File: config.mk
export PLATFORM = asap7
export DESIGN_NAME = hazard_stall_ctrl
export DESIGN_NICKNAME = d
export VERILOG_FILES = /design/src/rtl/hazard_stall_ctrl.sv
export SDC_FILE = /design/constraint.sdc
export NUM_CORES = 1
export LEC_CHECK = 0
export BUFFER_PORTS_ARGS = -buffer_cell BUFx2_ASAP7_75t_R
export CORE_UTILIZATION = 50
export CORNER = WC
export DETAILED_ROUTE_END_ITERATION = 7
export GPL_TIMING_DRIVEN = 0
export PLACE_DENSITY = 0.82
export SYNTH_ARGS = -nofsm -noshare
export SYNTH_HDL_FRONTEND = slang
export SYNTH_SLANG_ARGS = --single-unit
File: constraint.sdc
# times in ps, capacitances in fF
create_clock -name clk_i -period 420 [get_ports clk_i]
set_input_delay 42 -clock clk_i [delete_from_list [all_inputs] [get_ports clk_i]]
set_output_delay 42 -clock clk_i [all_outputs]
set_load 10 [all_outputs]
File: src/rtl/hazard_stall_ctrl.sv
// hazard_stall_ctrl: pipeline sequencer for the 5-stage MIPS core.
// Handles load-use bubbles, data-memory wait freezes and taken-branch flushes.
// Optional perf counters are compiled in with `define HAZARD_PERF_EN.
module hazard_stall_ctrl #(
    parameter int LU_BUBBLES  = 1,   // bubbles per load-use hazard, 1..7
    parameter int MEM_TIMEOUT = 64   // max MEMWAIT cycles before ERR, 2..255
`ifdef HAZARD_PERF_EN
    , parameter int CNT_W     = 16   // perf counter width
`endif
) (
    input  logic       clk_i,
    input  logic       rst_i,
    input  logic [4:0] IFID_RegRS_i,
    input  logic [4:0] IFID_RegRT_i,
    input  logic       IDEX_MemRead_i,
    input  logic [4:0] IDEX_RegRT_i,
    input  logic       Branch_taken_i,
    input  logic       EXMEM_MemAccess_i,
    input  logic       DMem_ack_i,
    output logic       PCWrite_o,
    output logic       IFIDWrite_o,
    output logic       IFIDFlush_o,
    output logic       IDEXBubble_o,
    output logic       PipeStall_o,
    output logic       MemTimeout_o,
    output logic [1:0] State_o
`ifdef HAZARD_PERF_EN
    , output logic [CNT_W-1:0] StallCycles_o
    , output logic [CNT_W-1:0] FlushCnt_o
`endif
);

    typedef enum logic [1:0] {
        S_RUN     = 2'd0,
        S_BUBBLE  = 2'd1,
        S_MEMWAIT = 2'd2,
        S_ERR     = 2'd3
    } state_t;

    state_t     state, state_n;
    logic [7:0] cnt, cnt_n;   // bubbles left in BUBBLE, wait cycles in MEMWAIT

    logic lu, mw;

    // Decision a RUN cycle would make; also reused when MEMWAIT releases on ack
    state_t     run_next;
    logic [7:0] run_cnt;
    logic       run_pcw, run_ifw, run_flush, run_bub, run_stall;

    // Hazard detection
    always_comb begin
        lu = IDEX_MemRead_i && (IDEX_RegRT_i != 5'd0) &&
             ((IDEX_RegRT_i == IFID_RegRS_i) || (IDEX_RegRT_i == IFID_RegRT_i));
        mw = EXMEM_MemAccess_i && !DMem_ack_i;
    end

    // RUN-time priority: memory freeze beats load-use, load-use beats branch flush
    always_comb begin
        run_next  = S_RUN;
        run_cnt   = 8'd0;
        run_pcw   = 1'b1;
        run_ifw   = 1'b1;
        run_flush = 1'b0;
        run_bub   = 1'b0;
        run_stall = 1'b0;
        if (mw) begin
            run_pcw   = 1'b0;
            run_ifw   = 1'b0;
            run_stall = 1'b1;
            run_next  = S_MEMWAIT;
            run_cnt   = 8'd1;
        end else if (lu) begin
            // Flush is held off: the branch is re-evaluated once the stall clears
            run_pcw = 1'b0;
            run_ifw = 1'b0;
            run_bub = 1'b1;
            if (LU_BUBBLES > 1) begin
                run_next = S_BUBBLE;
                run_cnt  = 8'(LU_BUBBLES - 1);
            end
        end else if (Branch_taken_i) begin
            run_flush = 1'b1;
        end
    end

    // State register; reset returns to RUN with the counter cleared
    always_ff @(posedge clk_i) begin
        if (rst_i) begin
            state <= S_RUN;
            cnt   <= 8'd0;
        end else begin
            state <= state_n;
            cnt   <= cnt_n;
        end
    end

    // Next-state and output decode
    always_comb begin
        state_n      = state;
        cnt_n        = cnt;
        PCWrite_o    = 1'b1;
        IFIDWrite_o  = 1'b1;
        IFIDFlush_o  = 1'b0;
        IDEXBubble_o = 1'b0;
        PipeStall_o  = 1'b0;
        MemTimeout_o = 1'b0;
        State_o      = state;
        unique case (state)
            S_RUN: begin
                state_n      = run_next;
                cnt_n        = run_cnt;
                PCWrite_o    = run_pcw;
                IFIDWrite_o  = run_ifw;
                IFIDFlush_o  = run_flush;
                IDEXBubble_o = run_bub;
                PipeStall_o  = run_stall;
            end
            S_BUBBLE: begin
                PCWrite_o    = 1'b0;
                IFIDWrite_o  = 1'b0;
                IDEXBubble_o = 1'b1;
                if (cnt <= 8'd1) begin
                    state_n = S_RUN;
                    cnt_n   = 8'd0;
                end else begin
                    cnt_n = cnt - 8'd1;
                end
            end
            S_MEMWAIT: begin
                if (DMem_ack_i) begin
                    // Ack releases the freeze in the same cycle
                    state_n      = run_next;
                    cnt_n        = run_cnt;
                    PCWrite_o    = run_pcw;
                    IFIDWrite_o  = run_ifw;
                    IFIDFlush_o  = run_flush;
                    IDEXBubble_o = run_bub;
                    PipeStall_o  = run_stall;
                end else begin
                    PCWrite_o   = 1'b0;
                    IFIDWrite_o = 1'b0;
                    PipeStall_o = 1'b1;
                    if (cnt >= 8'(MEM_TIMEOUT)) begin
                        state_n = S_ERR;
                    end else begin
                        cnt_n = cnt + 8'd1;
                    end
                end
            end
            S_ERR: begin
                PCWrite_o    = 1'b0;
                IFIDWrite_o  = 1'b0;
                PipeStall_o  = 1'b1;
                MemTimeout_o = 1'b1;
            end
            default: state_n = S_RUN;
        endcase
        if (rst_i) begin
            PCWrite_o    = 1'b0;
            IFIDWrite_o  = 1'b0;
            IFIDFlush_o  = 1'b0;
            IDEXBubble_o = 1'b1;
            PipeStall_o  = 1'b0;
            MemTimeout_o = 1'b0;
            State_o      = 2'd0;
        end
    end

`ifdef HAZARD_PERF_EN
    // Saturating counts of PC-stalled cycles and IF/ID flushes
    always_ff @(posedge clk_i) begin
        if (rst_i) begin
            StallCycles_o <= '0;
            FlushCnt_o    <= '0;
        end else begin
            if (!PCWrite_o && (StallCycles_o != '1))
                StallCycles_o <= StallCycles_o + 1'b1;
            if (IFIDFlush_o && (FlushCnt_o != '1))
                FlushCnt_o <= FlushCnt_o + 1'b1;
        end
    end
`endif

endmodule
File: asap7_excerpts/config.mk
# From asap7/config.mk (excerpt)
# A value set with ?= is a default, which the design's own settings replace.
export DONT_USE_CELLS          = *x1p*_ASAP7* *xp*_ASAP7*
export DONT_USE_CELLS          += SDF* ICG*
export MIN_ROUTING_LAYER       ?= M2
export MIN_CLK_ROUTING_LAYER   ?= M4
export MAX_ROUTING_LAYER       ?= M7
File: asap7_excerpts/tech.lef
# From asap7/lef/asap7_tech_1x_201209.lef (excerpt)
LAYER M1
  TYPE ROUTING ;
  DIRECTION VERTICAL ;
  PITCH 0.036 ;
  WIDTH 0.018 ;
END M1
LAYER M2
  TYPE ROUTING ;
  DIRECTION HORIZONTAL ;
  WIDTH 0.018 ;
  PITCH 0.045 0.036 ;
END M2
LAYER M3
  TYPE ROUTING ;
  DIRECTION VERTICAL ;
  PITCH 0.036 ;
  WIDTH 0.018 ;
END M3
LAYER M4
  TYPE ROUTING ;
  DIRECTION HORIZONTAL ;
  PITCH 0.048 ;
  WIDTH 0.024 ;
END M4
LAYER M5
  TYPE ROUTING ;
  DIRECTION VERTICAL ;
  PITCH 0.048 ;
  WIDTH 0.024 ;
END M5
LAYER M6
  TYPE ROUTING ;
  DIRECTION HORIZONTAL ;
  PITCH 0.064 ;
  WIDTH 0.032 ;
END M6
LAYER M7
  TYPE ROUTING ;
  DIRECTION VERTICAL ;
  PITCH 0.064 ;
  WIDTH 0.032 ;
  TYPE ROUTING ;
  DIRECTION VERTICAL ;
END M7
# From asap7/lef/asap7sc7p5t_28_R_1x_220121a.lef (excerpt)
SITE asap7sc7p5t
  CLASS CORE ;
  SIZE 0.054 BY 0.270 ;
END asap7sc7p5t
File: asap7_excerpts/setRC.tcl
# From asap7/setRC.tcl (excerpt)
# kohm/um and fF/um, for estimates until the routed wires are extracted.
set_layer_rc -layer M2 -resistance 4.62311E-02 -capacitance 1.84542E-01
set_layer_rc -layer M3 -resistance 3.63251E-02 -capacitance 1.53955E-01
set_layer_rc -layer M4 -resistance 2.03083E-02 -capacitance 1.89434E-01
set_layer_rc -layer M5 -resistance 1.93005E-02 -capacitance 1.71593E-01
set_layer_rc -layer M6 -resistance 1.18619E-02 -capacitance 1.76146E-01
set_layer_rc -layer M7 -resistance 1.25311E-02 -capacitance 1.47030E-01
set_wire_rc -signal -resistance 3.23151E-02 -capacitance 1.73323E-01
set_wire_rc -clock -resistance 5.13971E-02 -capacitance 1.44549E-01
File: asap7_excerpts/cells.lib
/* An excerpt, not the whole library; the values are those that the flow read. It holds, for a
   selection of cell families, the type with the most instances after synthesis of the first run. It
   also covers part of the worst setup path after synthesis of the first run. Some of that path's
   arcs have their delay table, in full. Of an arc's conditions, only those that set its delay on
   the path are kept. Units and nominal conditions, the same in each file, are given once. Other
   cells, attributes and tables are omitted. */
/* asap7/lib/NLDM/asap7sc7p5t_AO_RVT_SS_nldm_211120.lib.gz */
library (asap7sc7p5t_AO_RVT_SS_nldm_211120) {
  delay_model : table_lookup;
  capacitive_load_unit (1,ff);
  leakage_power_unit : "1pW";
  time_unit : "1ps";
  voltage_unit : "1V";
  nom_temperature : 100;
  nom_voltage : 0.63;
  operating_conditions (PVT_0P63V_100C) {
    process : 1;
    temperature : 100;
    voltage : 0.63;
  }
  lu_table_template (delay_template_7x7_x1) {
    variable_1 : input_net_transition;
    variable_2 : total_output_net_capacitance;
  }
  cell (AO21x1_ASAP7_75t_R) {
    area : 0.08748;
    pin (Y) {
      direction : output;
      function : "(A1 * A2) + (B)";
      timing () {
        related_pin : "B";
        timing_sense : positive_unate;
        timing_type : combinational;
        when : "(!A1 * A2)";
        cell_rise (delay_template_7x7_x1) {
          index_1 ("5, 10, 20, 40, 80, 160, 320");
          index_2 ("0.72, 1.44, 2.88, 5.76, 11.52, 23.04, 46.08");
          values ( \
            "19.6543, 24.6058, 34.0038, 52.509, 89.3497, 162.938, 310.063", \
            "21.4816, 26.4092, 35.837, 54.3619, 91.2158, 164.803, 311.894", \
            "25.0036, 29.9268, 39.3891, 57.9067, 94.7838, 168.369, 315.478", \
            "30.6768, 35.6699, 45.143, 63.7159, 100.612, 174.238, 321.329", \
            "38.6171, 43.681, 53.1996, 71.8767, 108.809, 182.415, 329.525", \
            "49.503, 54.7643, 64.3441, 82.9674, 120.145, 193.583, 340.705", \
            "64.017, 69.8778, 79.7196, 98.3889, 135.352, 209.259, 356.42" \
          );
        }
      }
    }
    pin (A1) {
      direction : input;
      capacitance : 0.514506;
    }
    pin (A2) {
      direction : input;
      capacitance : 0.528252;
    }
    pin (B) {
      direction : input;
      capacitance : 0.529141;
    }
  }
}
/* asap7/lib/NLDM/asap7sc7p5t_INVBUF_RVT_SS_nldm_220122.lib.gz */
library (asap7sc7p5t_INVBUF_RVT_SS_nldm_211120) {
  lu_table_template (delay_template_7x7_x1) {
    variable_1 : input_net_transition;
    variable_2 : total_output_net_capacitance;
  }
  cell (BUFx2_ASAP7_75t_R) {
    area : 0.0729;
    leakage_power () {
      value : 1885.9;
    }
    pin (Y) {
      direction : output;
      function : "A";
      timing () {
        related_pin : "A";
        timing_sense : positive_unate;
        timing_type : combinational;
        cell_rise (delay_template_7x7_x1) {
          index_1 ("5, 10, 20, 40, 80, 160, 320");
          index_2 ("1.44, 2.88, 5.76, 11.52, 23.04, 46.08, 92.16");
          values ( \
            "24.4071, 29.7048, 39.3654, 58.0474, 95.0163, 168.819, 316.285", \
            "26.3042, 31.6256, 41.1868, 59.9505, 96.839, 170.67, 318.201", \
            "29.897, 35.1704, 44.8399, 63.53, 100.531, 174.337, 321.807", \
            "36.702, 41.9959, 51.6744, 70.2806, 107.291, 181.112, 328.579", \
            "46.8935, 52.3365, 62.1418, 80.8792, 117.768, 191.583, 339.081", \
            "60.9308, 66.7068, 76.5867, 95.437, 132.318, 205.994, 353.48", \
            "79.8397, 86.3696, 96.8407, 115.442, 152.355, 226.391, 373.977" \
          );
        }
      }
    }
    pin (A) {
      direction : input;
      capacitance : 0.5065;
    }
  }
  cell (INVx1_ASAP7_75t_R) {
    area : 0.04374;
    leakage_power () {
      value : 707.158;
    }
    pin (Y) {
      direction : output;
      function : "!A";
    }
    pin (A) {
      direction : input;
      capacitance : 0.578766;
    }
  }
}
/* asap7/lib/NLDM/asap7sc7p5t_SEQ_RVT_SS_nldm_220123.lib */
library (asap7sc7p5t_SEQ_RVT_SS_nldm_220123) {
  cell (DFFHQNx1_ASAP7_75t_R) {
    area : 0.2916;
    leakage_power () {
      value : 3148.24;
    }
    pin (QN) {
      direction : output;
      function : "IQN";
    }
    pin (CLK) {
      direction : input;
      capacitance : 0.446638;
    }
    pin (D) {
      direction : input;
      capacitance : 0.524726;
    }
    ff (IQN,IQNN) {
      clocked_on : "CLK";
      next_state : "!D";
    }
  }
}
/* asap7/lib/NLDM/asap7sc7p5t_SIMPLE_RVT_SS_nldm_211120.lib.gz */
library (asap7sc7p5t_SIMPLE_RVT_SS_nldm_211120) {
  lu_table_template (delay_template_7x7_x1) {
    variable_1 : input_net_transition;
    variable_2 : total_output_net_capacitance;
  }
  cell (NAND2x1_ASAP7_75t_R) {
    area : 0.08748;
    leakage_power () {
      value : 1019.9;
    }
    pin (Y) {
      direction : output;
      function : "(!A) + (!B)";
      timing () {
        related_pin : "B";
        timing_sense : negative_unate;
        timing_type : combinational;
        cell_rise (delay_template_7x7_x1) {
          index_1 ("5, 10, 20, 40, 80, 160, 320");
          index_2 ("0.72, 1.44, 2.88, 5.76, 11.52, 23.04, 46.08");
          values ( \
            "12.3744, 17.2705, 26.6898, 45.2205, 82.0822, 155.694, 302.851", \
            "13.9611, 18.9133, 28.3629, 46.9443, 83.8282, 157.491, 304.64", \
            "17.548, 22.3197, 31.8669, 50.5575, 87.4359, 161.049, 308.168", \
            "23.1055, 29.3877, 39.2225, 57.8283, 94.6082, 168.332, 315.63", \
            "30.7731, 39.3122, 52.6255, 72.7843, 109.539, 182.741, 330.503", \
            "41.2719, 53.0757, 71.5333, 99.1841, 140.36, 213.306, 360.3", \
            "56.4957, 71.9807, 96.7436, 134.789, 192.036, 275.345, 422.132" \
          );
        }
      }
    }
    pin (A) {
      direction : input;
      capacitance : 0.924899;
    }
    pin (B) {
      direction : input;
      capacitance : 0.924444;
    }
  }
  cell (XOR2x2_ASAP7_75t_R) {
    area : 0.16038;
    leakage_power () {
      value : 3291.53;
    }
    pin (Y) {
      direction : output;
      function : "(A * !B) + (!A * B)";
    }
    pin (A) {
      direction : input;
      capacitance : 0.847255;
    }
    pin (B) {
      direction : input;
      capacitance : 0.901156;
    }
  }
}
* Word-level counts from Yosys, hierarchy flattened
Index checks and enable logic that the tools add are counted.
** Operators by class
- Add/sub/neg operators :: 2
- $mul :: 0
- Shifts and indexed selects :: 0
- Equality and inequality tests :: 8
- Div/mod/pow operators :: 0
- Order comparisons :: 2
- Bitwise logic cells :: 0
- Multiplexer cells :: 33
- Reduce and logical (&&, ||, !) cells :: 11
** Operator list (number)
- two-way mux 8 bit :: 3
- case mux 8 bit (3 select lines) :: 1
- two-way mux 1 bit :: 19
- equality test 5 bit :: 2
- two-way mux 2 bit :: 5
- case mux 1 bit (3 select lines) :: 3
- adder 8 x 1 -> 8 bit, second input constant :: 1
- >= comparator 8 x 7 -> 1 bit, second input constant :: 1
- less-or-equal comparator 8 x 1 -> 1 bit, second input constant :: 1
- subtractor 8 x 1 -> 8 bit, second input constant :: 1
- inequality test 3 bit, second input constant :: 2
- case mux 2 bit (3 select lines) :: 1
- nonzero test 5 bit :: 1
- equality test 2 bit, second input constant :: 2
- logical AND 1 bit :: 3
- AND reduction 3 bit :: 1
- nonzero test 3 bit :: 1
- equality test 2 x 1 -> 1 bit, second input constant :: 1
- zero test 2 bit :: 1
- inequality test 2 bit, second input constant :: 1
- case mux 1 bit (2 select lines) :: 1
- AND reduction 2 bit :: 1
- OR reduction 2 bit :: 1
- zero test 1 bit :: 1
- logical OR 1 bit :: 1
** Word-level totals
- Input port bits :: 21
- Logic and storage cells :: 58
- Latch bits :: 0
- Memory bits (writable) :: 0
- ROM bits :: 0
- Flip-flop bits (word level) :: 10
- Memories kept :: 0

* Longest topological paths before layout
Gate-level depths: netlist of the first run.
- Depth after elaboration :: 8
- Gate-level depth with buffers :: 6

* Worst setup path before layout of the first run
No wires, ideal clock.
- Path type :: input port to output port
- Start point :: input port IDEX_RegRT_i[2]
- End point :: output port PCWrite_o
- Arrival :: 368.8 ps
- Cell stages on the path :: 5
- Slack :: 9.2 ps
- Data required time :: 378.0 ps
- Path through :: OR5x1 > NAND2x1 > AO21x1 > AND4x1 > BUFx2
** Between the ends
- Longest elaborated chain between the ends :: 8
** Ends and longest elaborated chain
- start: declaration :: line 16 : input logic [4:0] IDEX_RegRT_i,
- equality test 5 bit / nonzero test 5 bit (equally long branches) :: line 53, 52
- logical OR 1 bit / logical AND 1 bit (equally long branches) :: line 53, 52
- logical AND 1 bit (*) :: line 52 : lu = IDEX_MemRead_i && (IDEX_RegRT_i != 5'd0) &&
- two-way mux 1 bit (*) (2 in a row)
- two-way mux 1 bit
- case mux 1 bit (3 select lines) (*)
- two-way mux 1 bit (*)
- end: declaration :: line 20 : output logic PCWrite_o,
Mark *: on every way between the ends. The rest lies on a longest branch, timed or not.

* Worst setup path after layout of the first run
- Start point :: register state[0]
- End point :: output port IDEXBubble_o
** Between the ends
- Longest elaborated chain between the ends :: 3
** Ends and longest elaborated chain
- start: declaration :: line 40 : state_t state, state_n;
- start signal: assignment :: line 92 : state <= state_n;
- equality test 2 bit, or another cell as far along :: line 108 : unique case (state)
- case mux 1 bit (3 select lines) (*) :: line 108
- two-way mux 1 bit (*) :: line 158 : if (rst_i) begin
- end: declaration :: line 23 : output logic IDEXBubble_o,
Marks and branches as above.

* Use of the excerpt's cells after synthesis of the first run
** Cells by type
- INVx1 :: number 12, area 0.525 um2
- XOR2x2 :: number 11, area 1.764 um2
- DFFHQNx1 :: number 10, area 2.916 um2
- NAND2x1 :: number 10, area 0.875 um2
- BUFx2 :: number 9, area 0.656 um2
- AO21x1 :: number 7, area 0.612 um2
- types not in the excerpt (24) :: number 75, area 8.515 um2
- all cells :: number 134, area 15.863 um2

* Cell delays on the worst setup path before layout of the first run
No wires, ideal clock.
** Start of the path
- Path type :: input port to output port
- Input arrival :: 42.0 ps
** Arcs
- OR5x1 :: timing arc E -> Y, transitions fall -> fall, input slew 0.0 ps, fanout 2, output load 1.42 fF, cell delay 76.4 ps
- NAND2x1 :: timing arc B -> Y, transitions fall -> rise, input slew 34.1 ps, fanout 1, output load 0.53 fF, cell delay 19.9 ps
- AO21x1 :: timing arc B -> Y, transitions rise -> rise, input slew 20.6 ps, fanout 2, output load 0.94 fF, cell delay 26.7 ps
- AND4x1 :: timing arc C -> Y, transitions rise -> rise, input slew 20.6 ps, fanout 2, output load 10.51 fF, cell delay 113.9 ps
- BUFx2 :: timing arc A -> Y, transitions rise -> rise, input slew 157.0 ps, fanout 1, output load 10.00 fF, cell delay 89.9 ps
** End of the path
- Arrival :: 368.8 ps
- Data required time :: 378.0 ps
- Slack :: 9.2 ps

==> impl_metrics.json, run 1 <==
{
  "path_buf_inv": 3,
  "crit_family": "buffers and inverters",
  "critical_path_class": "flop to output pin",
  "crit_path_end_kind": "output pin",
  "crit_top_cell": "BUFx6f",
  "start_util_pct": 52.82,
  "fmax_mhz": 2436,
  "critPathMaxFanout": 10,
  "yosysWarnings": 1,
  "cp_data_required_time_ps": 378,
  "maxCapViolations": 0,
  "core-area_sq_um": 30.03,
  "yosysSeqAreaShare_pct": 18.38,
  "async_flop_share_pct": 0,
  "die_w_microns": 7.632,
  "drc": 0,
  "die-area_sq_um": 58.25,
  "postCtsHoldBufs": 0,
  "arrival_ps": 368,
  "fin_setup_tns_ps": 0,
  "max-vdd-ir-drop_mv": 1.842,
  "synth-seq-cells": 10,
  "cts_htree_levels": 1,
  "ys_types": 30,
  "status": "completed",
  "num_vias": 1332,
  "place_hpwl_microns": 251.9,
  "min_path_type": "primary input to flop",
  "ys.flop_type": "DFFHQNx1",
  "vias_per_cell": 6.498,
  "area_growth_syn_to_layout_pct": 22.89,
  "powerDensity_nw_per_um2": 2941,
  "io-pin-count": 29,
  "min_period_ps": 410.5,
  "power_mw": 0.05733,
  "drv_slew": 0,
  "max_stage_delay_ps": 83,
  "setup_viol": 0,
  "wl_per_cell_microns": 1.522,
  "postRouteAntennaNets": 0,
  "cp_cell_sequence": "BUFx6f, BUFx6f, AO22x2, AND3x1, AO221x1, BUFx6f",
  "power.leakage_nw": 269.8,
  "clock_sinks": 10,
  "first_global_vias": 1247,
  "slowest_stage": "DFFHQNx1",
  "grt_pass1_wl_microns": 513,
  "rows": 20,
  "skew_ps": 3.494,
  "drtIter0Drc": 26,
  "clk_latency_ps": 58,
  "clk_path_buf_depth": 2,
  "clk_pin_slew_ps": 30,
  "die_h_microns": 7.632,
  "slew_headroom_pct": 60.18,
  "gp_congestion": 0.5046,
  "io_buffers": 27,
  "cts_inserted_buffers": 3,
  "cts-root-buf": "BUFx2",
  "timing.final.crit_share_pct": 97.73,
  "drive_gt1_share_pct": 50.91,
  "synthCells": 134,
  "crit_path_start_kind": "flop",
  "rsz0062_at_grt": "false",
  "num-nets-final": 188,
  "synth_fp_nets": 155,
  "grtUsageTotal_pct": 6.743,
  "wl_microns": 312,
  "cts_tree": "done",
  "avgSynthCellArea_sq_um": 0.1184,
  "drt-pass1-iter-count": 2,
  "whs_ps": 21.85,
  "hold_violations": 0,
  "grt_overflow": 0,
  "dp_slack_ps": 23.23,
  "synth_area_sq_um": 15.86,
  "worst_slew_pin_slew_ps": 127.4,
  "setup_slack_ps": 9.517,
  "antenna_cells": 0,
  "grt_max_degree": 11
}
## state kept, by name, indices dropped and copies added (netlist names)
| name | count |
|---|---|
| state | 2 |
| cnt | 8 |
## synth_stat cells, types with 3 or more instances
master    instances  area (sq um)
AO21x1            7        0.6124
NAND2x1          10        0.8748
XOR2x2           11         1.764
XNOR2x2           5        0.8019
OR3x1             3        0.2624
AO221x1           5        0.7290
AO32x1            3        0.3499
OA21x2            5        0.5103
AND3x1            6        0.5249
OR5x1             4        0.4666
BUFx2             9        0.6561
AND4x1            6        0.6124
OA211x2           5        0.5832
DFFHQNx1         10         2.916
BUFx3             3        0.2624
INVx1            12        0.5249
AND2x2            6        0.5249
NOR2x1            6        0.5249
## final cells by class
class	instances	area, sq um
buffer	17	1.677
clock buffer	3	0.2187
multi-input combinational	95	10.88
tap	40	1.166
fill	170	10.54
timing repair buffer	28	2.114
sequential	10	2.916
inverter	12	0.5249
## power by group
group | leakage (nW) | switching [mW] | internal (mW)
clock | 2.83 | 0.00745 | 0.00572
sequential | 25.5 | 0.000152 | 0.0226
combinational | 241 | 0.0106 | 0.0105
total | 270 | 0.0182 | 0.0388
## layer usage
| metal | GRT usage [%] | vias to the layer above | routed length (microns) |
|---|---|---|---|
| M1 | - | 539 | - |
| M7 | 0 | - | 0 |
| M2 | 13.29 | 694 | 107 |
| M4 | 3.322 | 21 | 34 |
| M5 | 3.319 | 0 | 20 |
| M6 | 0 | 0 | 0 |
| M3 | 13.21 | 78 | 149 |
## per-stage QoR
stage,instances,instance area [sq um],util [%]
floorplan,134,15.86,-
global placement,201,19.00,63.25
detailed placement,201,19.00,63.25
CTS,204,19.41,64.61
global route,205,19.49,64.90
finish,205,19.49,64.90
## cell families after synthesis
| kind of cell | Yosys count | share of synthesized area [%] |
|---|---|---|
| and+or+nand+nor | 46 | 27.85 |
| AOI/OAI and AO/OA | 33 | 24.45 |
| buffers and inverters | 29 | 13.14 |
| xor gates and xnor gates | 16 | 16.18 |
| DFF | 10 | 18.38 |
## cells in the final DEF, fill, tap and decap left out, drive strengths merged
cell / n
AND2: 6
AND3: 6
AND4: 7
AND5: 2
AO21: 7
AO22: 1
AO221: 5
AO32: 3
AOI21: 2
AOI211: 2
BUF: 48
DFFHQN: 10
INV: 12
NAND2: 10
NAND3: 1
NOR2: 6
OA21: 5
OA211: 5
OA33: 1
OAI21: 2
OR3: 3
OR4: 1
OR5: 4
XNOR2: 5
XOR2: 11
## worst reg2reg max path: cells and delay by family (launching register included)
kind	cells	stage delay, ps
simple gates	2	153
buf+inv	2	66
flops	1	83
compound gates	2	93
## path summary, 6_finish.rpt
check / slack, ps / start / cells past startpoint / to
worst max-delay path: 10 / state[0] / 6 / IDEXBubble_o
worst min-delay path: 22 / rst_i / 2 / cnt[7]
worst max register to register: 24 / cnt[1] / 6 / cnt[6]
worst min register to register: 101 / cnt[7] / 1 / cnt[7]
## timing repair
action	4_1_cts	5_1_grt
resized for setup	8	1
setup buffers	0	1
setup endpoints to repair	1	1
pin swaps	0	1
endpoints found under the hold margin	0	0
Power figures use the tool's default switching activity.
==> run 2, diff against run 1 <==
Settings changed: BUFFER_PORTS_ARGS -buffer_cell BUFx2_ASAP7_75t_R to -buffer_cell BUFx3_ASAP7_75t_R.
==> run 2 against run 1 <==
Design area is 2.3% higher. Sequential share of layout area is 0.34 points lower. Clock skew hardly changed.
==> impl_metrics.json, run 2 (synthesis results as in run 1) <==
{
  "drt-m2-wl_microns": 108,
  "timing.final.crit_share_pct": 98.50,
  "cts_inserted_buffers": 3,
  "io-pin-count": 29,
  "dp_slack_ps": 27.33,
  "slew_headroom_pct": 60.43,
  "vias_per_cell": 6.655,
  "drive_gt1_share_pct": 51.20,
  "layout_common_cells": "BUFx3, BUFx2, INVx1, XOR2x2",
  "min_path_type": "primary input to flop",
  "largest_registers": "cnt: 8 flops, state: 2 flops",
  "clk_latency_ps": 58,
  "min_period_ps": 413.7,
  "crit_path_end_kind": "output pin",
  "gp_congestion": 0.4974,
  "crit_path_start_kind": "flop",
  "drtIter0Drc": 35,
  "fin_setup_tns_ps": 0,
  "fmax_mhz": 2417,
  "grt_overflow": 0,
  "grtUsageTotal_pct": 7.199,
  "skew_ps": 3.485,
  "num-nets-final": 189,
  "setup_slack_ps": 6.294,
  "hold_violations": 0,
  "critical_path_class": "flop to output pin",
  "wl_microns": 330,
  "layout.cells.most_common": "BUFx3",
  "final_area_sq_um": 19.95,
  "multi_input_area_sq_um": 10.88,
  "maxCapViolations": 0,
  "power_mw": 0.05894,
  "rows": 20,
  "wl_per_cell_microns": 1.602,
  "powerDensity_nw_per_um2": 2955,
  "clk_pin_slew_ps": 31,
  "antenna_cells": 0,
  "area_growth_syn_to_layout_pct": 25.74,
  "wl_m4_microns": 36,
  "num_vias": 1371,
  "place_area_sq_um": 19.39,
  "cts-root-buf": "BUFx2",
  "die-area_sq_um": 58.25,
  "critPathMaxFanout": 10,
  "grt_pass1_wl_microns": 543,
  "power.leakage_nw": 285.7,
  "status": "completed",
  "io_buffers": 27,
  "drt-pass1-iter-count": 3,
  "cts_htree_levels": 1,
  "drv_slew": 0,
  "clock_sinks": 10,
  "cts_tree": "done",
  "largest-register": "cnt",
  "setup_viol": 0,
  "worst_slew_pin_slew_ps": 126.6,
  "postRouteAntennaNets": 0,
  "cp_data_required_time_ps": 378,
  "grt_max_degree": 11,
  "m3_length_microns": 162,
  "die_h_microns": 7.632,
  "core-area_sq_um": 30.03,
  "nFillCells": 168,
  "largest_register_ffs": 8,
  "max-vdd-ir-drop_mv": 2.084,
  "die_w_microns": 7.632,
  "place_hpwl_microns": 256.2,
  "register_area_sq_um": 2.916,
  "rsz0062_at_grt": "false",
  "clk_path_buf_depth": 2,
  "start_util_pct": 52.82,
  "drc": 0,
  "arrival_ps": 372,
  "first_global_vias": 1321
}
## run 2: cell count changes in the layout (fill, tap and decap cells not counted)
cell | previous run | this run
BUFx3 | 4 | 30
BUFx2 | 37 | 12
## run 2: layer usage
layer	vias to the layer above	share of wire [%]	track usage [%]
M1	541	-	-
M2	697	33	13.99
M3	109	49	14.29
M4	24	11	3.534
M5	0	7.0	3.535
M6	0	0	0
M7	-	0	0
## run 2: stage by stage
stage / utilization (%) / cells / hold slack [ps]
after global placement: 64.56 / 201 / 87.56
after global routing: 66.41 / 206 / 22.83
after CTS: 66.12 / 205 / 21.84
after floorplan: - / 134 / 77.99
after detailed placement: 64.56 / 201 / 88.23
final: 66.41 / 206 / 21.87
## run 2: what timing repair did
item                                    CTS  global route
endpoints found under the setup margin    1             1
setup buffers                             1             1
resized for setup                         7             1
hold buffers                              0             0
pin swaps                                 0             2
## run 2: path summary, 6_finish.rpt
check,start,to,slack [ps],cells after the start
worst min-delay path,rst_i,cnt[7],22,2
worst max-delay path,state[0],IDEXBubble_o,6,6
worst max register to register,cnt[1],cnt[6],19,6
worst min register to register,cnt[7],cnt[7],100,1
## run 2: cell type report
class | count | area share (%)
inverters | 12 | 2.632
multi-input cells | 95 | 54.53
flip-flops and latches | 10 | 14.62
well taps | 40 | 5.848
clock buffers | 3 | 1.096
plain buffers | 17 | 8.406
repair buffers | 29 | 12.87
## run 2: power by group
group / switching [mW] / internal (mW) / total (mW)
registers: 0.000158 / 0.0226 / 0.0228
clock network: 0.00769 / 0.00572 / 0.0134
logic: 0.0107 / 0.0118 / 0.0228
total: 0.0186 / 0.0401 / 0.0589
## run 2: critical path, stage by stage (launching register included)
cell,delay [ps]
DFFHQNx1,84
BUFx6f,34
BUFx6f,31
AO22x2,47
AND3x1,27
AO221x1,49
BUFx6f,39
==> run 3, diff against run 2 <==
Settings changed: PLACE_DENSITY 0.82 to 0.73, SKIP_LAST_GASP set to 1.
Clock period 420 ps to 410 ps, I/O delays scaled along.
==> run 3 against run 2 <==
Register-to-register slack is essentially flat. Final cell count is 2.4% higher. Largest cell class unchanged. Core utilization up 1.8 points. Critical path depth decreased by 1. Die area is the same. Hold slack got worse by 3.3 ps. Design area up 2.7%. Power is 10% higher. First-iteration DRC count up 14%. Clock power grew 35%. Count of clock-buffer cells in the layout grew 1.
==> impl_metrics.json, run 3 (synthesis results as in run 1) <==
{
  "placed_cells": 201,
  "largest_register_ffs": 8,
  "antenna_cells": 0,
  "fin_setup_tns_ps": 0,
  "critPathMaxFanout": 8,
  "num_vias": 1354,
  "drive_gt1_share_pct": 52.63,
  "wl_per_cell_microns": 1.507,
  "clock_sinks": 10,
  "worst_slew_pin_slew_ps": 131.7,
  "hold_violations": 0,
  "maxCapViolations": 0,
  "cp_data_required_time_ps": 369,
  "post_layout_nonfiller_instances": 211,
  "r2r_slack_ps": 18,
  "die_h_microns": 7.632,
  "whs_ps": 18.57,
  "fmax_mhz": 2489,
  "grt_max_degree": 11,
  "io_buffers": 27,
  "crit_path_start_kind": "flop",
  "die-area_sq_um": 58.25,
  "min_path_type": "primary input to flop",
  "drt-pass1-iter-count": 3,
  "gp_congestion": 0.4877,
  "cts_inserted_buffers": 3,
  "drc": 0,
  "arrival_ps": 361,
  "clk_path_buf_depth": 2,
  "place_hpwl_microns": 249.1,
  "timing.final.crit_share_pct": 97.99,
  "clk_pin_slew_ps": 32,
  "num-nets-final": 193,
  "wl_microns": 318,
  "slew_headroom_pct": 58.85,
  "layout.cells.most_common": "BUFx3",
  "largest-register": "cnt",
  "cts_htree_levels": 1,
  "skew_ps": 5.149,
  "power.leakage_nw": 298.4,
  "cts_tree": "done",
  "crit_path_end_kind": "output pin",
  "min_period_ps": 401.8,
  "grtUsageTotal_pct": 6.732,
  "drtIter0Drc": 40,
  "vias_per_cell": 6.417,
  "clk_latency_ps": 61,
  "first_global_vias": 1301,
  "die_w_microns": 7.632,
  "grt_overflow": 0,
  "max-vdd-ir-drop_mv": 2.212,
  "start_util_pct": 52.82,
  "rsz0062_at_grt": "true",
  "io-pin-count": 29,
  "cts-root-buf": "BUFx2",
  "power_mw": 0.06497,
  "layout_common_cells": "BUFx3, BUFx2, INVx1, XOR2x2",
  "place_area_sq_um": 19.39,
  "largest_registers": "cnt: 8 flops, state: 2 flops",
  "status": "completed",
  "postRouteAntennaNets": 0,
  "core-area_sq_um": 30.03,
  "drv_slew": 0,
  "final_area_sq_um": 20.48,
  "setup_viol": 0,
  "critical_path_class": "flop to output pin",
  "area_growth_syn_to_layout_pct": 29.14,
  "powerDensity_nw_per_um2": 3171,
  "grt_pass1_wl_microns": 519,
  "rows": 20
}
==> run 3: cell type report <==
class                      count  area [sq um]
buffer                        17         1.793
fill                         162         9.550
timing repair buffer          33         2.872
inverter                      12        0.5249
sequential                    10         2.916
multi-input combinational     95         10.88
clock buffer                   4        0.3353
tap                           40         1.166
==> run 3: final timing paths <==
kind / start / end / depth (start not counted)
min: rst_i / cnt[7] / 2
max: state[1] / PCWrite_o / 5
min reg2reg: cnt[7] / cnt[7] / 1
max reg2reg: cnt[1] / cnt[6] / 6
==> run 3: metal layers <==
layer	vias to the layer above	routed length, microns	share of wire, %	track usage [%]
M2	704	119	37	13.99
M4	25	23	7.2	2.332
M6	0	0	0	0
M3	75	154	48	13.38
M7	-	0	0	0
M1	550	-	-	-
M5	0	21	6.6	3.247
==> run 3: report_power, final <==
group          internal [mW]  switching [mW]
Clock                0.00929         0.00880
Combinational         0.0123          0.0110
Sequential            0.0231        0.000170
==> run 3: timing repair <==
| action | in CTS | in global routing |
|---|---|---|
| pin swaps | 2 | 3 |
| hold buffers | 0 | 0 |
| setup endpoints to repair | 1 | 2 |
| setup buffers | 1 | 5 |
| hold endpoints to repair | 0 | 0 |
| resized for setup | 9 | 0 |
==> run 3: worst max-delay path, stage by stage (launching register included) <==
cell      delay (ps)
DFFHQNx1          86
INVx1             46
OAI21x1           35
AND4x1            56
BUFx2             31
BUFx3             44
==> run 3: through the flow <==
stage,util (%),setup WS (ps)
after floorplan,-,1.244
after global placement,64.56,19.99
after detailed placement,64.56,20.24
after CTS,66.94,0.3235
after global routing,68.20,-2.446
final,68.20,8.237
